**src/rtl/johnson_counter_updn_if.sv**
```systemverilog
// Control/status bundle for the up/down Johnson counter: step/load controls in, ring state and decodes out.
interface johnson_counter_updn_if #(
  parameter int WIDTH = 4
);
  localparam int IW = $clog2(2 * WIDTH);

  logic             en;
  logic             up;
  logic             load;
  logic [WIDTH-1:0] d;
  logic [WIDTH-1:0] q;
  logic [WIDTH-1:0] qb;
  logic [IW-1:0]    idx;
  logic             tc;
  logic             err;

  modport master (
    output en, up, load, d,
    input  q, qb, idx, tc, err
  );

  modport slave (
    input  en, up, load, d,
    output q, qb, idx, tc, err
  );
endinterface

```
**src/rtl/johnson_counter_updn.sv**
```systemverilog
// Twisted-ring counter (2*WIDTH states) with up/down stepping, parallel load and illegal-pattern recovery.
// One-cycle control-to-q latency; idx/tc/err/qb decode combinationally from q; no backpressure.
module johnson_counter_updn #(
  parameter int WIDTH = 4
) (
  input logic                  clk,
  input logic                  clr,
  johnson_counter_updn_if.slave bus
);
  localparam int IW = $clog2(2 * WIDTH);
  localparam logic [WIDTH-1:0] ONES = '1;

  logic [WIDTH-1:0] r_q;
  logic [WIDTH-1:0] w_pat;
  logic             w_legal;
  logic [IW-1:0]    w_idx;
  logic             w_tc;
  logic [WIDTH-1:0] w_step;

  // States 0..WIDTH fill from the MSB down; the rest drain to a low run of ones.
  always_comb begin
    w_pat   = '0;
    w_legal = 1'b0;
    w_idx   = '0;
    for (int k = 0; k < 2 * WIDTH; k++) begin
      w_pat = (k <= WIDTH) ? ~(ONES >> k) : (ONES >> (k - WIDTH));
      if (r_q == w_pat) begin
        w_legal = 1'b1;
        w_idx   = IW'(k);
      end
    end
  end

  assign w_step = bus.up ? {~r_q[0], r_q[WIDTH-1:1]}
                         : {r_q[WIDTH-2:0], ~r_q[WIDTH-1]};

  assign w_tc = bus.en & w_legal & ~bus.load & ~clr &
                ((bus.up & (w_idx == IW'(2 * WIDTH - 1))) | (~bus.up & (w_idx == '0)));

  always_ff @(posedge clk) begin
    if (clr) begin
      r_q <= '0;
    end else if (bus.load) begin
      r_q <= bus.d;
    end else if (!w_legal) begin
      r_q <= '0;
    end else if (bus.en) begin
      r_q <= w_step;
    end
  end

  assign bus.q   = r_q;
  assign bus.qb  = ~r_q;
  assign bus.idx = w_legal ? w_idx : '0;
  assign bus.tc  = w_tc;
  assign bus.err = ~w_legal;
endmodule

```
**src/flat_wrapper.sv**
```systemverilog
// flat-port wrapper written by rule: the top's interface ports become plain ports
module johnson_counter_updn_flat 
#(
  parameter int WIDTH = 4
)
  (clk, clr, bus_en, bus_up, bus_load, bus_d, bus_q, bus_qb, bus_idx, bus_tc, bus_err);
  johnson_counter_updn_if #(.WIDTH(WIDTH)) bus_i ();
  input logic clk;
  input logic clr;
  input wire logic [$bits(bus_i.en)-1:0] bus_en;
  input wire logic [$bits(bus_i.up)-1:0] bus_up;
  input wire logic [$bits(bus_i.load)-1:0] bus_load;
  input wire logic [$bits(bus_i.d)-1:0] bus_d;
  output wire logic [$bits(bus_i.q)-1:0] bus_q;
  output wire logic [$bits(bus_i.qb)-1:0] bus_qb;
  output wire logic [$bits(bus_i.idx)-1:0] bus_idx;
  output wire logic [$bits(bus_i.tc)-1:0] bus_tc;
  output wire logic [$bits(bus_i.err)-1:0] bus_err;
  assign bus_i.en = bus_en;
  assign bus_i.up = bus_up;
  assign bus_i.load = bus_load;
  assign bus_i.d = bus_d;
  assign bus_q = bus_i.q;
  assign bus_qb = bus_i.qb;
  assign bus_idx = bus_i.idx;
  assign bus_tc = bus_i.tc;
  assign bus_err = bus_i.err;
  johnson_counter_updn #(.WIDTH(WIDTH)) u_core (.clk(clk), .clr(clr), .bus(bus_i));
endmodule
```
**config.mk**
```make
export PLATFORM = asap7
export DESIGN_NAME = johnson_counter_updn_flat
export DESIGN_NICKNAME = d
export VERILOG_FILES = /design/src/rtl/johnson_counter_updn_if.sv /design/src/rtl/johnson_counter_updn.sv /design/src/flat_wrapper.sv
export SDC_FILE = /design/constraint.sdc
export NUM_CORES = 1
export LEC_CHECK = 0
export BUFFER_PORTS_ARGS = -buffer_cell BUFx2_ASAP7_75t_R
export CAP_MARGIN = 10
export CORE_MARGIN = 1.2
export CORE_UTILIZATION = 25
export CORNER = BC
export CTS_CLUSTER_SIZE = 14
export DETAILED_ROUTE_END_ITERATION = 10
export PLACE_DENSITY_LB_ADDON = 0.3
export SETUP_SLACK_MARGIN = 20.0
export SYNTH_ARGS = -nofsm -noshare
export SYNTH_HDL_FRONTEND = slang
export SYNTH_SLANG_ARGS = --single-unit
```
**constraint.sdc**
```tcl
# times in ps, capacitances in fF
create_clock -name clk -period 402 [get_ports clk]
set_input_delay 80.4 -clock clk [delete_from_list [all_inputs] [get_ports clk]]
set_output_delay 80.4 -clock clk [all_outputs]
set_load 2 [all_outputs]
```
==> results of run 1 <==
[layout make-up]
| cell class | instances | area, µm² | area share, % |
|---|---|---|---|
| Tap cell | 38 | 1.11 | 12.0 |
| Timing Repair Buffer | 21 | 1.53 | 16.6 |
| Sequential cell | 4 | 1.17 | 12.7 |
| Inverter | 8 | 0.554 | 6.02 |
| Clock buffer | 3 | 0.219 | 2.38 |
| Multi-Input combinational cell | 41 | 4.62 | 50.2 |
[critical path, cell delays in order, from the launching register on]
cell                  delay [ps]
DFFHQNx1_ASAP7_75t_R          68
INVx6_ASAP7_75t_R             15
NAND2x1_ASAP7_75t_R           11
AO33x2_ASAP7_75t_R            41
OA211x2_ASAP7_75t_R           32
BUFx2_ASAP7_75t_R             16
[where the power goes]
group / total, µW / internal, µW / switching (µW) / leakage, µW
Combinational: 39.1 / 19.9 / 19.2 / 0.00442
Clock: 15.5 / 9.80 / 5.72 / 0.000130
Sequential: 24.7 / 17.8 / 6.95 / 0.000645
Total: 79.4 / 47.5 / 31.9 / 0.00519
[metal layers]
metal	up-vias	part of all wire (%)	track usage, %	wire, µm
M1	237	-	-	-
M2	310	36	6.34	57
M3	34	49	7.17	78
M4	17	8.2	1.32	13
M5	0	6.3	1.35	10
M6	0	0	0	0
M7	-	0	0	0
[cell usage in the layout, fill, tap and decap left out]
cell type,netlist,layout
BUFx2_ASAP7_75t_R,1,24
AO21x1_ASAP7_75t_R,7,7
NAND2x1_ASAP7_75t_R,6,6
INVx1_ASAP7_75t_R,4,4
AOI22x1_ASAP7_75t_R,4,4
AOI211x1_ASAP7_75t_R,4,4
DFFHQNx1_ASAP7_75t_R,4,4
AND2x2_ASAP7_75t_R,3,3
AND3x1_ASAP7_75t_R,3,3
OA211x2_ASAP7_75t_R,3,3
INVx5_ASAP7_75t_R,2,2
NAND2x2_ASAP7_75t_R,2,2
AOI21x1_ASAP7_75t_R,2,2
NOR2x1_ASAP7_75t_R,2,2
OR2x2_ASAP7_75t_R,2,2
INVx2_ASAP7_75t_R,1,1
INVx6_ASAP7_75t_R,1,1
XOR2x2_ASAP7_75t_R,1,1
AO33x2_ASAP7_75t_R,1,1
AND2x4_ASAP7_75t_R,1,1
[path summary, 6_finish.rpt]
path	from	endpoint	slack, ps	cells after the start
setup reg to reg	u_core.bus.q[1]	u_core.bus.q[2]	220	5
setup / recovery	u_core.bus.q[1]	bus_tc	110	5
hold reg to reg	u_core.bus.q[0]	u_core.bus.q[0]	66	1
hold / removal	u_core.bus.q[0]	u_core.bus.q[0]	66	1
[cells by family after synthesis]
family          after synthesis
compound gates               21
simple gates                 19
buf+inv                      14
flops                         4
xor+xnor                      1
[cell usage after synthesis (all sizes together)]
library cell	number	area [µm²]
INV	8	0.554
NAND2	8	0.816
AO21	7	0.612
BUF	6	0.860
AND2	4	0.408
AOI211	4	0.700
AOI22	4	0.583
DFFHQN	4	1.17
AND3	3	0.262
OA211	3	0.350
AOI21	2	0.233
NOR2	2	0.175
OR2	2	0.175
AO33	1	0.146
XOR2	1	0.160
[stage by stage]
stage | hold WS (ps) | setup WS, ps | cell area, µm² | utilization (%) | cells
after floorplan | 62.8 | 137 | 7.20 | - | 59
after global placement | 68.8 | 122 | 8.98 | 33.1 | 112
after detailed placement | 67.0 | 120 | 8.98 | 33.1 | 112
after CTS | 67.6 | 111 | 9.20 | 33.9 | 115
after global routing | 67.4 | 103 | 9.20 | 33.9 | 115
final | 66.3 | 110 | 9.20 | 33.9 | 115
==> flow_results.xml, run 1 <==
<?xml version="1.0" encoding="UTF-8"?>
<metrics>
  <group name="job">
    <metric name="cap_viol_max_count" unit="">0</metric>
  </group>
  <group name="synth">
    <metric name="synth_compound_area_share" unit="%">36.4</metric>
    <metric name="synthSimpleGateAreaFrac" unit="%">25.5</metric>
    <metric name="instance_count_of_the_mapped_netlist" unit="">59</metric>
    <metric name="ys_types" unit="">23</metric>
    <metric name="yosysWarningCount" unit="">1</metric>
    <metric name="syn-mean-instance-area" unit="µm²">0.122</metric>
    <metric name="synthesis.area" unit="µm²">7.20</metric>
    <metric name="synth_comb_area_leader" unit="">compound AO/OA/AOI/OAI gates</metric>
    <metric name="seq_area_frac_synth" unit="%">16.2</metric>
    <metric name="postSynthNetCount" unit="">68</metric>
    <metric name="synthesis_stage_register_bit_count" unit="">4</metric>
    <metric name="synth-xor-area-share" unit="%">2.23</metric>
    <metric name="synth_fa_ha_area_share" unit="%">0</metric>
  </group>
  <group name="finish">
    <metric name="largest_register_ff_count" unit="">4</metric>
    <metric name="antenna_cells" unit="">0</metric>
    <metric name="layout-drive-gt1-share" unit="%">53.2</metric>
    <metric name="fill_cells" unit="">144</metric>
    <metric name="signed_area_change_from_the_synthesized_netlist_to_the_final_layout" unit="%">27.7</metric>
    <metric name="design.final.nets" unit="">88</metric>
  </group>
  <group name="clock_tree">
    <metric name="insertion_delay" unit="ps">25</metric>
    <metric name="cts.reportedPaths.clkPinSlew" unit="ps">7</metric>
    <metric name="cts_root_buffer" unit="">BUFx2_ASAP7_75t_R</metric>
    <metric name="cts_max_path_buffers" unit="">2</metric>
    <metric name="total_cts_buffers" unit="">3</metric>
    <metric name="cts_hold_buffers" unit="">0</metric>
    <metric name="numClockSinks" unit="">4</metric>
    <metric name="cts_setup_buffers" unit="">0</metric>
    <metric name="ctsHtreeMaxLevel" unit="">1</metric>
    <metric name="cts_resized" unit="">0</metric>
    <metric name="tritoncts" unit="">built</metric>
  </group>
  <group name="setup_path">
    <metric name="end_kind" unit="">primary output</metric>
    <metric name="setup.worst_path.class" unit="">flip-flop to primary output</metric>
    <metric name="start_kind" unit="">flip-flop</metric>
    <metric name="worst-endpoint-required" unit="ps">322</metric>
    <metric name="critPathArrivalTime" unit="ps">211</metric>
    <metric name="critical_path.max_fanout" unit="">9</metric>
  </group>
  <group name="global_routing">
    <metric name="grt_max_degree" unit="">13</metric>
    <metric name="grt.total_usage" unit="%">3.34</metric>
    <metric name="vias_in_the_first_global_route" unit="">618</metric>
    <metric name="overall_overflow_remaining_after_global_route" unit="">0</metric>
    <metric name="grt_first_pass_wirelength" unit="µm">254</metric>
  </group>
  <group name="timing">
    <metric name="clock.fmax" unit="MHz">3430</metric>
    <metric name="worstMarginPinSlew" unit="ps">87.4</metric>
    <metric name="final-max-slew-violation-count" unit="">0</metric>
    <metric name="setup_viol" unit="">0</metric>
    <metric name="worst_clock_skew" unit="ps">0.705</metric>
    <metric name="grt_setup_unrepaired" unit="">no</metric>
    <metric name="setup_tns" unit="ps">0</metric>
    <metric name="final.period_utilization" unit="%">72.5</metric>
    <metric name="hold_viol" unit="">0</metric>
    <metric name="layout_min_cycle_time" unit="ps">292</metric>
    <metric name="slew-limit-headroom" unit="%">72.7</metric>
  </group>
  <group name="power">
    <metric name="total_leakage_power" unit="µW">0.00519</metric>
    <metric name="design_power_total" unit="µW">79.4</metric>
    <metric name="power_per_standard_cell_area" unit="nW/µm²">8630</metric>
    <metric name="worst_ir_drop_vdd" unit="mV">1.83</metric>
  </group>
  <group name="detailed_routing">
    <metric name="average_detailed_routed_wire_length_per_instance" unit="µm">1.38</metric>
    <metric name="dr_total_vias" unit="">598</metric>
    <metric name="detailedRoute.firstPassIterationCount" unit="">2</metric>
    <metric name="drc" unit="">0</metric>
    <metric name="routed_wl" unit="µm">159</metric>
    <metric name="post_drt_via_cell_ratio" unit="">5.20</metric>
    <metric name="first_iter_violations" unit="">10</metric>
    <metric name="postRouteAntennaNets" unit="">0</metric>
  </group>
  <group name="floorplan">
    <metric name="core_area" unit="µm²">27.1</metric>
    <metric name="initial_utilization" unit="%">26.5</metric>
    <metric name="chip_width" unit="µm">7.77</metric>
    <metric name="die-area" unit="µm²">60.3</metric>
    <metric name="floorplan.die.height" unit="µm">7.77</metric>
    <metric name="floorplan.rows" unit="">19</metric>
    <metric name="io-pin-count" unit="">22</metric>
  </group>
  <group name="min_path">
    <metric name="hold_removal_path_class" unit="">flip-flop to flip-flop</metric>
  </group>
  <group name="place">
    <metric name="hpwlAfterDp" unit="µm">133</metric>
    <metric name="gpl.final_weighted_congestion" unit="">0.479</metric>
    <metric name="io_buffers" unit="">21</metric>
  </group>
  <group name="status">
    <metric name="status" unit="">finished, final reports clean</metric>
  </group>
</metrics>
(Power assumes the default switching activity.)
==> run 2: changes to the inputs <==
==> constraint.sdc (replaced) <==
# times in ps, capacitances in fF
create_clock -name clk -period 250 [get_ports clk]
set_input_delay 50 -clock clk [delete_from_list [all_inputs] [get_ports clk]]
set_output_delay 50 -clock clk [all_outputs]
set_load 2 [all_outputs]
==> flow_results.xml, run 2 (same netlist as run 1, synthesis figures left out) <==
<?xml version="1.0" encoding="UTF-8"?>
<metrics>
  <group name="setup_path">
    <metric name="r2r_start" unit="">u_core.bus.q[2]</metric>
    <metric name="worst-endpoint-required" unit="ps">200</metric>
    <metric name="end_kind" unit="">primary output</metric>
    <metric name="setup.worst_path.class" unit="">flip-flop to primary output</metric>
    <metric name="start_kind" unit="">flip-flop</metric>
    <metric name="worst_r2r_endpoint" unit="">u_core.bus.q[3]</metric>
    <metric name="worst_r2r_path_depth" unit="">7</metric>
    <metric name="reg2reg_setup_slack" unit="ps">79</metric>
    <metric name="critPathArrivalTime" unit="ps">176</metric>
    <metric name="critical_path.max_fanout" unit="">4</metric>
  </group>
  <group name="timing">
    <metric name="setup_tns" unit="ps">0</metric>
    <metric name="hold_viol" unit="">0</metric>
    <metric name="setup_viol" unit="">0</metric>
    <metric name="final-max-slew-violation-count" unit="">0</metric>
    <metric name="slew-limit-headroom" unit="%">87.6</metric>
    <metric name="worstMarginPinSlew" unit="ps">39.8</metric>
    <metric name="worst_clock_skew" unit="ps">1.09</metric>
    <metric name="holdWs" unit="ps">37.4</metric>
    <metric name="clock.fmax" unit="MHz">4430</metric>
    <metric name="grt_setup_unrepaired" unit="">no</metric>
    <metric name="final.period_utilization" unit="%">90.3</metric>
    <metric name="layout_min_cycle_time" unit="ps">226</metric>
  </group>
  <group name="clock_tree">
    <metric name="ctsHtreeMaxLevel" unit="">1</metric>
    <metric name="total_cts_buffers" unit="">3</metric>
    <metric name="tritoncts" unit="">built</metric>
    <metric name="numClockSinks" unit="">4</metric>
    <metric name="cts.reportedPaths.clkPinSlew" unit="ps">7</metric>
    <metric name="cts_root_buffer" unit="">BUFx2_ASAP7_75t_R</metric>
    <metric name="cts_max_path_buffers" unit="">2</metric>
    <metric name="insertion_delay" unit="ps">25</metric>
  </group>
  <group name="floorplan">
    <metric name="initial_utilization" unit="%">26.5</metric>
    <metric name="core_area" unit="µm²">27.1</metric>
    <metric name="floorplan.die.height" unit="µm">7.77</metric>
    <metric name="floorplan.rows" unit="">19</metric>
    <metric name="die-area" unit="µm²">60.3</metric>
    <metric name="io-pin-count" unit="">22</metric>
    <metric name="chip_width" unit="µm">7.77</metric>
  </group>
  <group name="finish">
    <metric name="largest_register_ff_count" unit="">4</metric>
    <metric name="signed_area_change_from_the_synthesized_netlist_to_the_final_layout" unit="%">43.1</metric>
    <metric name="seq_area" unit="µm²">1.21</metric>
    <metric name="layout-drive-gt1-share" unit="%">63.2</metric>
    <metric name="design.final.nets" unit="">98</metric>
    <metric name="final_cell_mix" unit="">23 x BUFx2_ASAP7_75t_R, 9 x BUFx3_ASAP7_75t_R, 7 x AO21x1_ASAP7_75t_R</metric>
    <metric name="layout.cells.most_common" unit="">BUFx2_ASAP7_75t_R</metric>
    <metric name="antenna_cells" unit="">0</metric>
    <metric name="fill_cells" unit="">153</metric>
    <metric name="multi_input_comb_area" unit="µm²">4.68</metric>
    <metric name="finish.instance_area" unit="µm²">10.3</metric>
    <metric name="post-route-util" unit="%">38.0</metric>
  </group>
  <group name="job">
    <metric name="cap_viol_max_count" unit="">0</metric>
  </group>
  <group name="global_routing">
    <metric name="grt_use_m4" unit="%">2.36</metric>
    <metric name="grt.total_usage" unit="%">3.58</metric>
    <metric name="peak_usage_layer_in_the_global_routing_report" unit="">M3</metric>
    <metric name="grt_first_pass_wirelength" unit="µm">274</metric>
    <metric name="grt_max_degree" unit="">11</metric>
    <metric name="vias_in_the_first_global_route" unit="">652</metric>
    <metric name="globalRoutem3Util" unit="%">7.70</metric>
    <metric name="m2_use_gr" unit="%">6.52</metric>
    <metric name="overall_overflow_remaining_after_global_route" unit="">0</metric>
  </group>
  <group name="detailed_routing">
    <metric name="dr_total_vias" unit="">633</metric>
    <metric name="post_drt_via_cell_ratio" unit="">5.06</metric>
    <metric name="detailedRoute.firstPassIterationCount" unit="">2</metric>
    <metric name="postRouteAntennaNets" unit="">0</metric>
    <metric name="drc" unit="">0</metric>
    <metric name="average_detailed_routed_wire_length_per_instance" unit="µm">1.34</metric>
    <metric name="first_iter_violations" unit="">14</metric>
    <metric name="routed_wl" unit="µm">168</metric>
  </group>
  <group name="place">
    <metric name="gpl.final_weighted_congestion" unit="">0.449</metric>
    <metric name="hpwlAfterDp" unit="µm">133</metric>
    <metric name="placed_cell_area" unit="µm²">9.16</metric>
    <metric name="io_buffers" unit="">21</metric>
  </group>
  <group name="min_path">
    <metric name="worstHoldEndpoint" unit="">u_core.bus.q[3]</metric>
    <metric name="hold_path_depth" unit="">2</metric>
    <metric name="hold_removal_path_class" unit="">input pin to flip-flop</metric>
    <metric name="hold_path.startpoint" unit="">clr</metric>
  </group>
  <group name="power">
    <metric name="power_per_standard_cell_area" unit="nW/µm²">13700</metric>
    <metric name="worst_ir_drop_vdd" unit="mV">3.80</metric>
    <metric name="design_power_total" unit="µW">141</metric>
    <metric name="total_leakage_power" unit="µW">0.00668</metric>
  </group>
  <group name="status">
    <metric name="status" unit="">finished, final reports clean</metric>
  </group>
</metrics>
## run 2: cell count changes in the layout (fill, tap and decap cells not counted), sizes merged
| cell | before | now |
|---|---|---|
| BUF | 24 | 34 |
## run 2: power by group
part	switching (µW)	internal (µW)
clock network	9.43	15.8
registers	6.11	29.2
logic	39.3	41.5
total	54.9	86.5
## run 2: how the worst max path moves through the flow
stage / start / end / cells after the start
2_1_floorplan: u_core.bus.q[1] / bus_tc / 6
3_3_place_gp: u_core.bus.q[2] / bus_tc / 5
3_5_place_dp: u_core.bus.q[2] / bus_tc / 5
4_1_cts: u_core.bus.q[1] / bus_tc / 5
5_1_grt: u_core.bus.q[1] / bus_tc / 5
6_report: u_core.bus.q[1] / bus_tc / 5
## run 2: cell type report
cell class              count  share of cell area, %
repair buffers             31                   24.6
flip-flops and latches      4                   11.7
multi-input cells          41                   45.4
clock buffers               3                   2.12
well taps                  38                   10.7
inverters                   8                   5.37
## run 2: routing by layer
metal	part of all wire [%]	wire, µm
M2	36	61
M3	49	82
M4	8.3	14
M5	5.4	9
M6	0	0
M7	0	0
## run 2: timing repair
action,4_1_cts,5_1_grt
setup buffers,7,1
endpoints found under the setup margin,1,1
hold buffers,0,0
pin swaps,1,0
gates resized for setup,3,3
## run 2: per-stage QoR
step / worst slack (ps) / std cells
after floorplan: 44.0 / 59
after global placement: 21.0 / 114
after detailed placement: 20.9 / 114
after CTS: 22.3 / 124
after global routing: 20.6 / 125
final: 24.3 / 125
## run 2: critical path, stage by stage, from the launching register on
cell	delay, ps
DFFHQNx2_ASAP7_75t_R	56
BUFx6f_ASAP7_75t_R	20
AND3x1_ASAP7_75t_R	12
OA211x2_ASAP7_75t_R	21
OA211x2_ASAP7_75t_R	26
BUFx3_ASAP7_75t_R	14
==> run 3: changes to the inputs <==
--- a/config.mk
+++ b/config.mk
@@ -8,8 +8,9 @@
 export BUFFER_PORTS_ARGS = -buffer_cell BUFx2_ASAP7_75t_R
 export CAP_MARGIN = 10
 export CORE_MARGIN = 1.2
-export CORE_UTILIZATION = 25
+export CORE_UTILIZATION = 45
 export CORNER = BC
+export CTS_BUF_LIST = BUFx8_ASAP7_75t_R
 export CTS_CLUSTER_SIZE = 14
 export DETAILED_ROUTE_END_ITERATION = 10
 export PLACE_DENSITY_LB_ADDON = 0.3
==> flow_results.xml, run 3 (same netlist as run 1, synthesis figures left out) <==
<?xml version="1.0" encoding="UTF-8"?>
<metrics>
  <group name="setup_path">
    <metric name="setup.worst_path.class" unit="">flip-flop to primary output</metric>
    <metric name="r2r_start" unit="">u_core.bus.q[1]</metric>
    <metric name="start_kind" unit="">flip-flop</metric>
    <metric name="worst-endpoint-required" unit="ps">200</metric>
    <metric name="critPathArrivalTime" unit="ps">181</metric>
    <metric name="critical_path.max_fanout" unit="">5</metric>
    <metric name="setup.worst_path.start" unit="">u_core.bus.q[2]</metric>
    <metric name="end_kind" unit="">primary output</metric>
  </group>
  <group name="floorplan">
    <metric name="floorplan.die.height" unit="µm">6.40</metric>
    <metric name="io-pin-count" unit="">22</metric>
    <metric name="core_area" unit="µm²">14.9</metric>
    <metric name="initial_utilization" unit="%">48.3</metric>
    <metric name="floorplan.rows" unit="">14</metric>
    <metric name="die-area" unit="µm²">41.0</metric>
    <metric name="chip_width" unit="µm">6.40</metric>
  </group>
  <group name="timing">
    <metric name="slew-limit-headroom" unit="%">85.7</metric>
    <metric name="setup_tns" unit="ps">0</metric>
    <metric name="worst_clock_skew" unit="ps">0.435</metric>
    <metric name="setup_viol" unit="">0</metric>
    <metric name="grt_setup_unrepaired" unit="">yes</metric>
    <metric name="worstMarginPinSlew" unit="ps">45.7</metric>
    <metric name="final.period_utilization" unit="%">92.4</metric>
    <metric name="hold_viol" unit="">0</metric>
    <metric name="clock.fmax" unit="MHz">4330</metric>
    <metric name="holdWs" unit="ps">33.9</metric>
    <metric name="final-max-slew-violation-count" unit="">0</metric>
    <metric name="layout_min_cycle_time" unit="ps">231</metric>
  </group>
  <group name="finish">
    <metric name="antenna_cells" unit="">0</metric>
    <metric name="final_cell_mix" unit="">20 x BUFx2_ASAP7_75t_R, 11 x BUFx3_ASAP7_75t_R, 7 x AO21x1_ASAP7_75t_R</metric>
    <metric name="largest_register_ff_count" unit="">4</metric>
    <metric name="design.final.nets" unit="">101</metric>
    <metric name="layoutNonFillerInstCount" unit="">118</metric>
    <metric name="layout-drive-gt1-share" unit="%">65.6</metric>
    <metric name="post-route-util" unit="%">71.7</metric>
    <metric name="layout.cells.most_common" unit="">BUFx2_ASAP7_75t_R</metric>
    <metric name="signed_area_change_from_the_synthesized_netlist_to_the_final_layout" unit="%">48.4</metric>
  </group>
  <group name="min_path">
    <metric name="hold_path.startpoint" unit="">clr</metric>
    <metric name="hold_removal_path_class" unit="">input pin to flip-flop</metric>
  </group>
  <group name="global_routing">
    <metric name="grt.total_usage" unit="%">5.90</metric>
    <metric name="grt_first_pass_wirelength" unit="µm">296</metric>
    <metric name="vias_in_the_first_global_route" unit="">672</metric>
    <metric name="grt_max_degree" unit="">9</metric>
    <metric name="overall_overflow_remaining_after_global_route" unit="">0</metric>
  </group>
  <group name="detailed_routing">
    <metric name="postRouteAntennaNets" unit="">0</metric>
    <metric name="average_detailed_routed_wire_length_per_instance" unit="µm">1.57</metric>
    <metric name="first_iter_violations" unit="">6</metric>
    <metric name="routed_wl" unit="µm">185</metric>
    <metric name="post_drt_via_cell_ratio" unit="">5.47</metric>
    <metric name="dr_total_vias" unit="">646</metric>
    <metric name="detailedRoute.firstPassIterationCount" unit="">2</metric>
    <metric name="drc" unit="">0</metric>
  </group>
  <group name="clock_tree">
    <metric name="total_cts_buffers" unit="">3</metric>
    <metric name="insertion_delay" unit="ps">31</metric>
    <metric name="cts_max_path_buffers" unit="">2</metric>
    <metric name="tritoncts" unit="">built</metric>
    <metric name="cts_root_buffer" unit="">BUFx8_ASAP7_75t_R</metric>
    <metric name="cts.reportedPaths.clkPinSlew" unit="ps">7</metric>
    <metric name="ctsHtreeMaxLevel" unit="">1</metric>
    <metric name="cts_hold_buffers" unit="">0</metric>
    <metric name="numClockSinks" unit="">4</metric>
  </group>
  <group name="power">
    <metric name="share_comb_of_total_power" unit="%">45.3</metric>
    <metric name="clock_power_share" unit="%">35.2</metric>
    <metric name="worst_ir_drop_vdd" unit="mV">3.89</metric>
    <metric name="p_switching" unit="µW">59.3</metric>
    <metric name="pwr-share-seq" unit="%">19.5</metric>
    <metric name="power.switching_fraction" unit="%">31.6</metric>
    <metric name="power_per_standard_cell_area" unit="nW/µm²">17500</metric>
    <metric name="internal_power" unit="µW">128</metric>
    <metric name="total_leakage_power" unit="µW">0.00749</metric>
  </group>
  <group name="place">
    <metric name="gpl.final_weighted_congestion" unit="">0.471</metric>
    <metric name="hpwlAfterDp" unit="µm">132</metric>
    <metric name="dp.cells" unit="">105</metric>
    <metric name="io_buffers" unit="">21</metric>
  </group>
  <group name="status">
    <metric name="status" unit="">finished, final reports clean</metric>
  </group>
  <group name="job">
    <metric name="cap_viol_max_count" unit="">0</metric>
  </group>
</metrics>
[run 3: changes by cell type in the layout (fill, tap and decap cells not counted)]
cell,before,now
AND2x2_ASAP7_75t_R,3,2
AND2x4_ASAP7_75t_R,1,2
BUFx2_ASAP7_75t_R,23,20
BUFx3_ASAP7_75t_R,9,11
BUFx4f_ASAP7_75t_R,0,1
BUFx8_ASAP7_75t_R,0,3
DFFHQNx1_ASAP7_75t_R,1,0
DFFHQNx2_ASAP7_75t_R,3,4
[run 3: critical path: stages (launching register included)]
cell and delay [ps]:
DFFHQNx2_ASAP7_75t_R 54, AND2x4_ASAP7_75t_R 21, AND3x1_ASAP7_75t_R 12, OA211x2_ASAP7_75t_R 21
OA211x2_ASAP7_75t_R 27, BUFx3_ASAP7_75t_R 14
[run 3: worst paths after layout]
kind         slack, ps  cells after the start               to
min reg2reg         65                      2  u_core.bus.q[3]
max                 19                      5           bus_tc
max reg2reg         80                      6  u_core.bus.q[2]
min                 34                      2  u_core.bus.q[1]
[run 3: final cells by class]
type,count,area (µm²)
multi-input cells,41,4.74
fillers,102,4.21
repair buffers,34,2.83
flip-flops and latches,4,1.22
well taps,28,0.816
inverters,8,0.554
clock buffers,3,0.525
[run 3: per-stage QoR]
stage | total power [µW] | setup WS, ps | cell area (µm²)
floorplan | 94.6 | 44.0 | 7.20
global placement | 106 | 26.6 | 8.95
detailed placement | 107 | 24.7 | 8.95
CTS | 186 | 19.5 | 10.5
global route | 193 | 15.9 | 10.7
finish | 187 | 19.1 | 10.7
[run 3: power groups by stage]
stage / Clock, µW / Sequential (µW) / Combinational [µW]
floorplan: 0 / 32.8 / 61.8
global placement: 0 / 37.0 / 69.1
detailed placement: 0 / 37.1 / 69.4
CTS: 66.8 / 36.6 / 82.5
global route: 67.7 / 36.8 / 88.7
finish: 66.1 / 36.6 / 84.8
[run 3: layer usage]
metal	wire length, µm	part of all wire (%)	GRT usage [%]
M6	0	0	0
M4	15	8.1	2.04
M2	67	36	11.0
M5	10	5.4	3.98
M3	92	50	11.9
M7	0	0	0
[run 3: repair_timing]
| action | 4_1_cts | 5_1_grt |
|---|---|---|
| hold endpoints to repair | 0 | 0 |
| setup buffers | 8 | 2 |
| setup endpoints to repair | 1 | 1 |
| pin swaps | 4 | 0 |
| resized for setup | 9 | 0 |
